**src/rtl/cg_reload_timer.sv**
```systemverilog
// Down-counting reload timer: loads R, counts to zero, pulses o_expire, then stops or reloads.
// Optional prescaler enabled by defining CG_TIMER_PRESCALE_EN.
module cg_reload_timer #(
    parameter int DATA_WIDTH = 32
`ifdef CG_TIMER_PRESCALE_EN
    , parameter int PRESCALE_WIDTH = 8
`endif
) (
    input  logic                  i_clk,
    input  logic                  i_rstn,
`ifdef CG_TIMER_PRESCALE_EN
    input  logic [PRESCALE_WIDTH-1:0] i_prescale,
`endif
    input  logic                  i_start,
    input  logic                  i_load,
    input  logic                  i_cancel,
    input  logic                  i_stop,
    input  logic                  i_periodic,
    input  logic [DATA_WIDTH-1:0] i_reload,
    input  logic                  i_irq_clr,
    output logic [DATA_WIDTH-1:0] o_count,
    output logic                  o_expire,
    output logic                  o_irq,
    output logic                  o_running
);

    typedef enum logic [1:0] {IDLE, RUN, EXPIRED} state_t;

    state_t                state, state_n;
    logic [DATA_WIDTH-1:0] count, count_n;
    logic                  expire, expire_n;
    logic                  irq, irq_n;
    logic                  mode, mode_n;
    logic                  at_div;

`ifdef CG_TIMER_PRESCALE_EN
    logic [PRESCALE_WIDTH-1:0] presc, presc_n;
    assign at_div = (presc == i_prescale);
`else
    assign at_div = 1'b1;
`endif

    always_comb begin
        state_n  = state;
        count_n  = count;
        expire_n = 1'b0;
        mode_n   = mode;
`ifdef CG_TIMER_PRESCALE_EN
        presc_n  = presc;
`endif
        if (i_cancel) begin
            state_n = IDLE;
        end else if (i_start) begin
            count_n = i_reload;
            mode_n  = i_periodic;
            state_n = RUN;
`ifdef CG_TIMER_PRESCALE_EN
            presc_n = '0;
`endif
        end else if (i_load) begin
            count_n = i_reload;
`ifdef CG_TIMER_PRESCALE_EN
            presc_n = '0;
`endif
        end else if (state == RUN && !i_stop) begin
`ifdef CG_TIMER_PRESCALE_EN
            presc_n = at_div ? '0 : presc + PRESCALE_WIDTH'(1);
`endif
            if (at_div) begin
                if (count != '0) begin
                    count_n = count - DATA_WIDTH'(1);
                end else begin
                    // Zero never decrements: it either reloads live or parks in EXPIRED.
                    expire_n = 1'b1;
                    if (mode) count_n = i_reload;
                    else      state_n = EXPIRED;
                end
            end
        end
        // Set beats clear when both land on the same edge.
        irq_n = expire_n | (irq & ~i_irq_clr);
    end

    always_ff @(posedge i_clk) begin
        if (!i_rstn) begin
            state  <= IDLE;
            count  <= '0;
            expire <= 1'b0;
            irq    <= 1'b0;
            mode   <= 1'b0;
`ifdef CG_TIMER_PRESCALE_EN
            presc  <= '0;
`endif
        end else begin
            state  <= state_n;
            count  <= count_n;
            expire <= expire_n;
            irq    <= irq_n;
            mode   <= mode_n;
`ifdef CG_TIMER_PRESCALE_EN
            presc  <= presc_n;
`endif
        end
    end

    assign o_count   = count;
    assign o_expire  = expire;
    assign o_irq     = irq;
    assign o_running = (state == RUN);

endmodule

```
**config.mk**
```make
export PLATFORM = asap7
export DESIGN_NAME = cg_reload_timer
export DESIGN_NICKNAME = d
export VERILOG_FILES = /design/src/rtl/cg_reload_timer.sv
export SDC_FILE = /design/constraint.sdc
export NUM_CORES = 1
export LEC_CHECK = 0
export BUFFER_PORTS_ARGS = -buffer_cell BUFx4_ASAP7_75t_R
export CELL_PAD_IN_SITES_DETAIL_PLACEMENT = 1
export CELL_PAD_IN_SITES_GLOBAL_PLACEMENT = 1
export CORE_UTILIZATION = 30
export CORNER = TC
export CTS_CLUSTER_SIZE = 30
export DETAILED_ROUTE_END_ITERATION = 10
export GPL_TIMING_DRIVEN = 1
export PLACE_DENSITY = 0.74
export SLEW_MARGIN = 20
export SYNTH_ARGS = -nofsm -noshare
export SYNTH_HDL_FRONTEND = slang
export SYNTH_SLANG_ARGS = --single-unit
export TNS_END_PERCENT = 10
```
**constraint.sdc**
```tcl
# times in ps, capacitances in fF
create_clock -name i_clk -period 580 [get_ports i_clk]
set_clock_uncertainty 20 [all_clocks]
set_input_delay 58 -clock i_clk [delete_from_list [all_inputs] [get_ports i_clk]]
set_output_delay 58 -clock i_clk [all_outputs]
set_load 2 [all_outputs]
```
==> results of run 1 <==
-- through the flow --
| stage | cell area (µm²) | util, % | setup WS (ps) |
|---|---|---|---|
| floorplan | 34.9 | - | 192 |
| global placement | 43.6 | 38.5 | 138 |
| detailed placement | 43.6 | 38.5 | 132 |
| CTS | 44.3 | 39.1 | 125 |
| global route | 44.3 | 39.1 | 106 |
| finish | 44.3 | 39.1 | 117 |
-- cells by family (layout without fill, tap and decap cells) --
family	after synthesis	in the layout	share of synthesized area, %
AND/OR/NAND/NOR	100	100	28.1
AO/OA/AOI/OAI	95	95	30.4
buffers and inverters	63	128	9.70
flip-flops	37	37	30.9
XOR/XNOR	2	2	0.920
-- placed cells by master (no fill, tap or decap), types with 6 or more instances in the layout --
master    count
BUFx4        79
AND3x1       12
AND5x1       11
INVx1        45
AND2x2       19
NOR2x1       14
OR3x1         6
OAI21x1      15
AND4x1       13
DFFHQNx1     37
AO21x1       36
NAND2x1      18
AO32x1       26
-- worst paths after layout --
| path | startpoint | slack [ps] | depth (start not counted) | end |
|---|---|---|---|---|
| max reg2reg | o_count[9] | 117 | 7 | o_count[21] |
| max | o_count[9] | 117 | 7 | o_count[21] |
| min | i_start | 2 | 2 | state[1] |
| min reg2reg | state[1] | 42 | 1 | state[1] |
-- power by group --
| part | internal, mW | total [mW] | leakage, nW | switching, mW |
|---|---|---|---|---|
| registers | 0.0820 | 0.0884 | 8.27 | 0.00646 |
| logic | 0.0382 | 0.0753 | 29.0 | 0.0371 |
| clock network | 0.0205 | 0.0455 | 0.801 | 0.0250 |
| total | 0.141 | 0.209 | 38.1 | 0.0686 |
-- registers in the layout (all words and copies together), names as in the netlist --
register,count
o_count,32
o_expire,1
mode,1
o_irq,1
state,2
-- cell type report --
class	instances	area, µm²
clock buffer	7	0.700
fill	736	68.9
inverter	45	1.97
multi-input combinational	197	20.7
sequential	37	10.8
tap	78	2.27
timing repair buffer	76	7.84
-- worst register-to-register path: cells and delay by family (launching register included) --
family                 cells  stage delay [ps]
buffers and inverters      1               54
flip-flops                 1               77
AO/OA/AOI/OAI              3              134
AND/OR/NAND/NOR            3              173
-- per-layer routing --
metal | up-vias | wire, µm | global-route usage [%]
M4 | 46 | 75 | 1.89
M5 | 0 | 39 | 2.46
M1 | 1213 | - | -
M6 | 0 | 0 | 0
M7 | - | 0 | 0
M2 | 1664 | 389 | 16.7
M3 | 187 | 432 | 13.1
==> reports/results.ini, run 1 <==
[worst_setup_path]
path_cells = AND5x1 > AND4x1 > AO31x2 > BUFx6f > NOR2x1 > AO32x1 > AO32x1
worstSetupEndpointType = flip-flop
path_max_fanout = 45
max_stage_delay_ps = 77
cp_data_required_time_ps = 612
cpMostUsedCell = AO32x1
worstSetupPathType = flip-flop to flip-flop
cp_top_family = simple AND/OR/NAND/NOR gates
worstPathBufferInverterCount = 1
critPathLaunchType = flip-flop
slowest_stage = DFFHQNx1
arrival_ps = 495

[timing]
setup_viol = 0
fin_crit_sh_pct = 79.9
max_freq_ghz = 2.16
finalHoldViolCount = 0
whs_ps = 2.16
rsz0062_at_grt = no
finalCriticalPeriod_ps = 463
max_slew_margin_pct = 41.7
finalMaxSlewViolations = 0
worst_slew_pin_slew_ps = 187
fin_setup_tns_ps = 0

[global_route]
overflow = 0
grt.total_usage_pct = 6.97
first_global_vias = 3010
grt_pass1_wl_um = 1490
grt_max_degree = 46

[logic_synthesis]
synth.avg_cell_area_um2 = 0.117
yosysTopAreaCellShare_pct = 30.9
ys_async_sr_fraction_pct = 0
yosys.area.top_type = DFFHQNx1
synth_seq_cells = 37
yosysWarnings = 1
synthesis.instances = 297
synthTopCellsByCount = 45 x INVx1, 37 x DFFHQNx1, 36 x AO21x1, 26 x AO32x1, 19 x AND2x2
synth_most_common_cell = INVx1
ys_types = 29
yosysSeqAreaShare_pct = 30.9
synth.area.top_cells = DFFHQNx1 31%, AO21x1 9.0%, AO32x1 8.7%
syn_area_um2 = 34.9
synth_ff_type = DFFHQNx1
synthesis.nets = 337

[floorplanning]
dieArea_um2 = 163
fp-row-count = 39
die_y_um = 12.8
die_x_um = 12.8
start_util_pct = 30.8
io_pins = 75
core_um2 = 113

[route]
antenna_left = 0
viasPerCell = 7.07
num_vias = 3110
drt_wl_total_um = 938
detail_route.wl_per_cell_um = 2.13
drtIter0Drc = 70
drt_first_pass_iters = 2
drc_errors = 0

[job]
maxCapViolCount = 0

[cts]
clock-root-buffer = BUFx4
cts.clk_slew.worst_paths_ps = 23
cts_resized = 0
cts_setup_buffers = 0
hold_buffers = 0
tritoncts = done
cts_buffer_depth = 2
clk_latency_ps = 56
htreeDepth = 2
cts_sinks = 37
cts_buffers = 5

[power_and_ir_drop]
total_power_mw = 0.209
p_leak_nw = 38.1
irDropWorstVdd_v = 0.00112
power_density_nw_per_um2 = 4730

[place]
hpwl_um = 686
gp_congestion = 0.545
portBuffers = 74
dp_cells = 433

[layout]
n_antenna_cell = 0
syn2layout_area_growth_pct = 27.0
final_layout_size_suffix_gt1_share_pct = 32.0
final_net_count = 402
stdcell_count = 440

[hold_path]
hp-class = input pin to flip-flop

[status]
status = finished clean

Power figures use the tool's default switching activity.
==> inputs of run 2 (changes only) <==
- PLACE_DENSITY: 0.74 -> 0.76
- clock period: 580 -> 410 ps (I/O delays scaled with it)
==> run 2 against run 1 <==
Sequential share of layout area is 0.98 points lower. Final area grew 4.2%. Worst setup slack worse by 95 ps. Critical path depth increased by 1. Sequential power is 39% higher. First-iteration DRC count rose by 130%. Highest routed layer unchanged.
==> reports/results.ini, run 2 (synthesis gave the netlist of run 1 again) <==
[place]
dp_cells = 447  ; +3.2%
gp_congestion = 0.541  ; -0.84%
preCtsSetupSlack_ps = 29.6  ; -102 ps
hpwl_um = 743  ; +8.3%
portBuffers = 74  ; unchanged
dpl-instance-area_um2 = 44.7  ; +2.7%

[worst_setup_path]
critPathLaunchType = flip-flop
path_cells = AND5x1 > AND4x1 > BUFx3 > AO31x2 > BUFx3 > NOR2x1 > AO22x1 > AO32x1
r2r_setup_slack_ps = 22  ; -95 ps
arrival_ps = 424  ; -71 ps
cp_top_family = simple AND/OR/NAND/NOR gates
reg2reg_to = o_count[15]
max_stage_delay_ps = 68  ; -10 ps
path_max_fanout = 27  ; -40%
worstSetupPathType = flip-flop to flip-flop
rr_worst_depth = 8  ; +1
worstSetupEndpointType = flip-flop
cpMostUsedCell = BUFx3
worstPathBufferInverterCount = 2  ; +1
slowest_stage = DFFHQNx1
reg2reg_from = o_count[11]
cp_data_required_time_ps = 446  ; -166 ps

[floorplanning]
start_util_pct = 30.8  ; unchanged
fp-row-count = 39  ; unchanged
die_y_um = 12.8  ; unchanged
die_x_um = 12.8  ; unchanged
dieArea_um2 = 163  ; unchanged
core_um2 = 113  ; unchanged
io_pins = 75  ; unchanged

[cts]
tritoncts = done
htreeDepth = 2  ; unchanged
cts.clk_slew.worst_paths_ps = 24  ; about the same
cts_sinks = 37  ; unchanged
clock-root-buffer = BUFx4
clk_latency_ps = 57  ; about the same
cts_buffer_depth = 2  ; unchanged
cts_buffers = 5  ; unchanged
cts_setup_buffers = 0  ; unchanged
cts_resized = 0  ; unchanged

[layout]
syn2layout_area_growth_pct = 32.3
n_antenna_cell = 0  ; unchanged
final_common_cell = BUFx4
final_net_count = 422  ; +5.0%
largest_reg_flops = 32  ; unchanged
postLayoutCellArea_um2 = 46.1  ; +4.2%
most-common-layout-cells = 79 x BUFx4, 45 x INVx1, 37 x DFFHQNx1, 36 x AO21x1, 26 x AO32x1
final_layout_size_suffix_gt1_share_pct = 35.8  ; +3.7 points
stdcell_count = 461  ; +4.8%

[timing]
finalHoldViolCount = 0  ; unchanged
max_freq_ghz = 2.58  ; +19%
rsz0062_at_grt = no
finalCriticalPeriod_ps = 388  ; -74.8 ps
setup_viol = 0  ; unchanged
finalMaxSlewViolations = 0  ; unchanged
max_slew_margin_pct = 74.5  ; +33 points
fin_crit_sh_pct = 94.7  ; +15 points
setup_ws_ps = 21.7  ; -95.2 ps
fin_setup_tns_ps = 0  ; unchanged
worst_slew_pin_slew_ps = 81.7  ; -105 ps

[global_route]
grt_use_m2_pct = 15.5  ; -1.1 points
use_m4_pct = 1.89  ; unchanged
first_global_vias = 3160  ; +5.0%
grt_max_degree = 37  ; -20%
grt_util_m3_pct = 14.7  ; +1.5 points
busiest_layer = M2
grt.total_usage_pct = 7.16  ; +0.19 points
overflow = 0  ; unchanged
grt_pass1_wl_um = 1520  ; +1.7%

[route]
drc_errors = 0  ; unchanged
viasPerCell = 6.97  ; -1.5%
route.m4.wl_um = 73  ; -2.7%
drt_wl_total_um = 960  ; +2.3%
drtIter0Drc = 159  ; +130%
detail_route.wl_per_cell_um = 2.08  ; -2.3%
antenna_left = 0  ; unchanged
wl_m3_um = 463  ; +7.2%
num_vias = 3211  ; +3.2%
wl_m2_um = 374  ; -3.9%
drt_first_pass_iters = 4  ; +2

[power_and_ir_drop]
swShare_pct = 31.9  ; -0.91 points
p_clk_share_pct = 24.9  ; +3.2 points
p_leak_nw = 40.7  ; +6.9%
irDropWorstVdd_v = 0.00180  ; +61%
p_seq_share_pct = 39.1  ; -3.2 points
p_sw_mw = 0.101  ; +47%
intPower_mw = 0.215  ; +53%
combPwrFrac_pct = 36.0  ; about the same
power_density_nw_per_um2 = 6840  ; +45%

[hold_path]
hp-class = input pin to flip-flop
min_to = state[0]
hold_depth = 3  ; +1
min-delay-start = i_cancel

[job]
maxCapViolCount = 0  ; unchanged

[status]
status = finished clean

==> run 2: how the worst max path moves through the flow <==
stage | depth (start not counted) | to | from
2_1_floorplan | 8 | o_count[12] | o_count[9]
3_3_place_gp | 7 | o_count[12] | o_count[11]
3_5_place_dp | 8 | o_count[10] | o_count[1]
4_1_cts | 8 | o_count[15] | o_count[1]
5_1_grt | 8 | o_count[15] | o_count[1]
6_report | 8 | o_count[15] | o_count[11]
==> run 2: power by group through the flow <==
stage | Clock, mW | Combinational (mW) | Sequential, mW
2_1_floorplan | 0 | 0.0785 | 0.128
3_3_place_gp | 0 | 0.112 | 0.128
3_5_place_dp | 0 | 0.113 | 0.128
4_1_cts | 0.0793 | 0.114 | 0.123
5_1_grt | 0.0832 | 0.119 | 0.124
6_report | 0.0786 | 0.114 | 0.123
==> run 2: metrics by stage <==
step                      utilization (%)  total power, mW  hold WS [ps]
after CTS                            40.8            0.317         0.800
after floorplan                         -            0.206          16.7
after global routing                 40.8            0.326         0.349
after detailed placement             39.5            0.241          41.9
final                                40.8            0.316          1.73
after global placement               39.5            0.240          42.1
==> run 2: what timing repair did <==
action                     4_1_cts  5_1_grt
hold endpoints to repair         5        0
setup endpoints to repair        0        0
hold buffers                     6        0
==> run 2: metal layers <==
layer  share of wire (%)  vias up
M1                     -     1254
M2                    39     1719
M3                    48      191
M4                   7.6       47
M5                   5.0        0
M6                     0        0
M7                     0        -
==> run 2: final cells by class <==
class / instances / area, µm²
repair buffers: 96 / 9.45
fillers: 758 / 67.0
clock buffers: 8 / 0.948
multi-input cells: 197 / 20.7
well taps: 78 / 2.27
inverters: 45 / 1.97
flip-flops and latches: 37 / 10.8
==> run 2: worst register-to-register path, stage delays in order (launching register included) <==
cell	delay (ps)
DFFHQNx1	68
AND5x1	58
AND4x1	42
BUFx3	30
AO31x2	29
BUFx3	47
NOR2x1	35
AO22x1	31
AO32x1	30
==> inputs of run 3 (changes only) <==
--- a/config.mk
+++ b/config.mk
@@ -14,5 +14,5 @@
 export DETAILED_ROUTE_END_ITERATION = 10
 export GPL_TIMING_DRIVEN = 1
-export PLACE_DENSITY = 0.76
+export PLACE_DENSITY_LB_ADDON = 0.1
 export SLEW_MARGIN = 20
 export SYNTH_ARGS = -nofsm -noshare
==> constraint.sdc (replaced) <==
# times in ps, capacitances in fF
create_clock -name i_clk -period 410 [get_ports i_clk]
set_clock_uncertainty 20 [all_clocks]
set_input_delay 20.5 -clock i_clk [delete_from_list [all_inputs] [get_ports i_clk]]
set_output_delay 20.5 -clock i_clk [all_outputs]
set_load 2 [all_outputs]
==> run 3 against run 2 <==
Die area unchanged. Combinational power increased by 6%. Largest cell class unchanged. First-iteration DRC count decreased by 54%. Global-route usage increased by 0.25 points. Hold slack got worse by 1.2 ps. Utilization increased by 2.3 points. Count of clock-buffer cells in the layout unchanged. Clock power increased by 5.0%. Wire length increased by 4.3%.
==> reports/results.ini, run 3 (synthesis gave the netlist of run 1 again) <==
[status]
status = finished clean

[layout]
largest_reg_flops = 32  ; unchanged
n_antenna_cell = 0  ; unchanged
final_common_cell = BUFx4
num-fill-cells = 797  ; +5.1%
final_layout_size_suffix_gt1_share_pct = 40.9  ; +5.1 points
final_util_pct = 43.1  ; +2.3 points
multi_input_area_um2 = 20.7  ; unchanged
final_net_count = 455  ; +7.8%
final-seq-area_um2 = 10.8  ; unchanged
most-common-layout-cells = 79 x BUFx4, 45 x INVx1, 37 x BUFx2, 37 x DFFHQNx1, 36 x AO21x1
syn2layout_area_growth_pct = 39.8

[timing]
finalCriticalPeriod_ps = 393  ; +5.13 ps
setup_ws_ps = 16.6  ; -5.13 ps
finalHoldViolCount = 0  ; unchanged
fin_setup_tns_ps = 0  ; unchanged
setup_viol = 0  ; unchanged
finalMaxSlewViolations = 0  ; unchanged
max_freq_ghz = 2.54  ; -1.3%
max_slew_margin_pct = 73.0  ; -1.5 points
worst_slew_pin_slew_ps = 86.4  ; +4.78 ps
rsz0062_at_grt = no
fin_crit_sh_pct = 96.0  ; +1.3 points

[worst_setup_path]
cp_data_required_time_ps = 442  ; -4 ps
r2r_setup_slack_ps = 17  ; -5 ps
crit_end = o_count[31]
reg2reg_from = o_count[1]
arrival_ps = 425  ; about the same
critPathLaunch = o_count[1]
critPathLaunchType = flip-flop
worstSetupEndpointType = flip-flop
worstSetupPathType = flip-flop to flip-flop
reg2reg_to = o_count[31]
rr_worst_depth = 6  ; -2
path_max_fanout = 26  ; -3.7%

[power_and_ir_drop]
p_clk_share_pct = 25.3  ; +0.4 points
swShare_pct = 31.4  ; -0.42 points
combPwrFrac_pct = 37.1  ; +1.1 points
intPower_mw = 0.223  ; +3.9%
p_seq_share_pct = 37.6  ; -1.5 points
p_sw_mw = 0.102  ; +1.9%
power_density_nw_per_um2 = 6690  ; -2.3%
p_leak_nw = 43.7  ; +7.3%
irDropWorstVdd_v = 0.00219  ; +22%

[cts]
clock-root-buffer = BUFx4
cts_resized = 0  ; unchanged
cts_setup_buffers = 0  ; unchanged
cts_buffer_depth = 2  ; unchanged
clk_latency_ps = 56  ; about the same
tritoncts = done
cts.clk_slew.worst_paths_ps = 24  ; about the same
hold_buffers = 36  ; +30
cts_buffers = 5  ; unchanged
cts_sinks = 37  ; unchanged
htreeDepth = 2  ; unchanged

[floorplanning]
die_y_um = 12.8  ; unchanged
dieArea_um2 = 163  ; unchanged
fp-row-count = 39  ; unchanged
start_util_pct = 30.8  ; unchanged
core_um2 = 113  ; unchanged
io_pins = 75  ; unchanged
die_x_um = 12.8  ; unchanged

[hold_path]
hp-class = input pin to flip-flop

[place]
hpwl_um = 726  ; -2.2%
gp_congestion = 0.529  ; -2.1%
preCtsSetupSlack_ps = 20.1  ; -9.49 ps
portBuffers = 74  ; unchanged

[route]
drt_first_pass_iters = 4  ; unchanged
drtIter0Drc = 73  ; -54%
detail_route.wl_per_cell_um = 2.03  ; -2.7%
viasPerCell = 6.73  ; -3.3%
drt_wl_total_um = 1000  ; +4.3%
num_vias = 3327  ; +3.6%
drc_errors = 0  ; unchanged
antenna_left = 0  ; unchanged

[global_route]
first_global_vias = 3342  ; +5.8%
grt.total_usage_pct = 7.41  ; +0.25 points
overflow = 0  ; unchanged
grt_pass1_wl_um = 1580  ; +4.0%
grt_max_degree = 37  ; unchanged

[job]
maxCapViolCount = 0  ; unchanged

run 3: worst max-delay path, cell delays in order (launching register included):
cell and delay, ps:
DFFHQNx1 68, AND5x2 55, AND4x1 48, AND5x2 47, AOI221x1 32, AND2x2 61
AO33x2 55
run 3: how the worst min path moves through the flow:
stage | startpoint | endpoint | slack (ps) | cells past startpoint
5_1_grt | i_irq_clr | o_irq | 1 | 5
2_1_floorplan | i_start | state[1] | -4 | 1
3_5_place_dp | i_start | state[1] | 25 | 2
6_report | i_irq_clr | o_irq | 0.6 | 5
4_1_cts | i_irq_clr | o_irq | 0.7 | 5
3_3_place_gp | i_start | state[1] | 26 | 2
run 3: power by group through the flow:
stage / registers, mW / logic, mW / clock network, mW
3_3_place_gp: 0.127 / 0.115 / 0
5_1_grt: 0.123 / 0.127 / 0.0864
2_1_floorplan: 0.128 / 0.0785 / 0
3_5_place_dp: 0.127 / 0.116 / 0
4_1_cts: 0.123 / 0.122 / 0.0826
6_report: 0.123 / 0.121 / 0.0825
run 3: per-stage QoR:
stage,instance area (µm²),cells,total power [mW],hold slack [ps]
6_report,48.7,494,0.326,0.569
5_1_grt,48.7,494,0.337,1.09
4_1_cts,48.7,494,0.327,0.687
3_5_place_dp,45.1,450,0.243,25.4
3_3_place_gp,45.1,450,0.242,25.5
2_1_floorplan,34.9,297,0.206,-3.81
run 3: area by class of cell:
type                       instances  area share, %
multi-input combinational        197           42.5
timing repair buffer             129           24.6
sequential                        37           22.1
tap                               78           4.67
inverter                          45           4.04
clock buffer                       8           2.03
run 3: routing by layer:
layer | share of wire (%) | wire length (µm) | global-route usage, % | up-vias
M1 | - | - | - | 1320
M2 | 43 | 429 | 17.2 | 1805
M3 | 49 | 486 | 15.1 | 153
M4 | 5.3 | 53 | 1.82 | 49
M5 | 3.2 | 32 | 1.86 | 0
M6 | 0 | 0 | 0 | 0
M7 | 0 | 0 | 0 | -
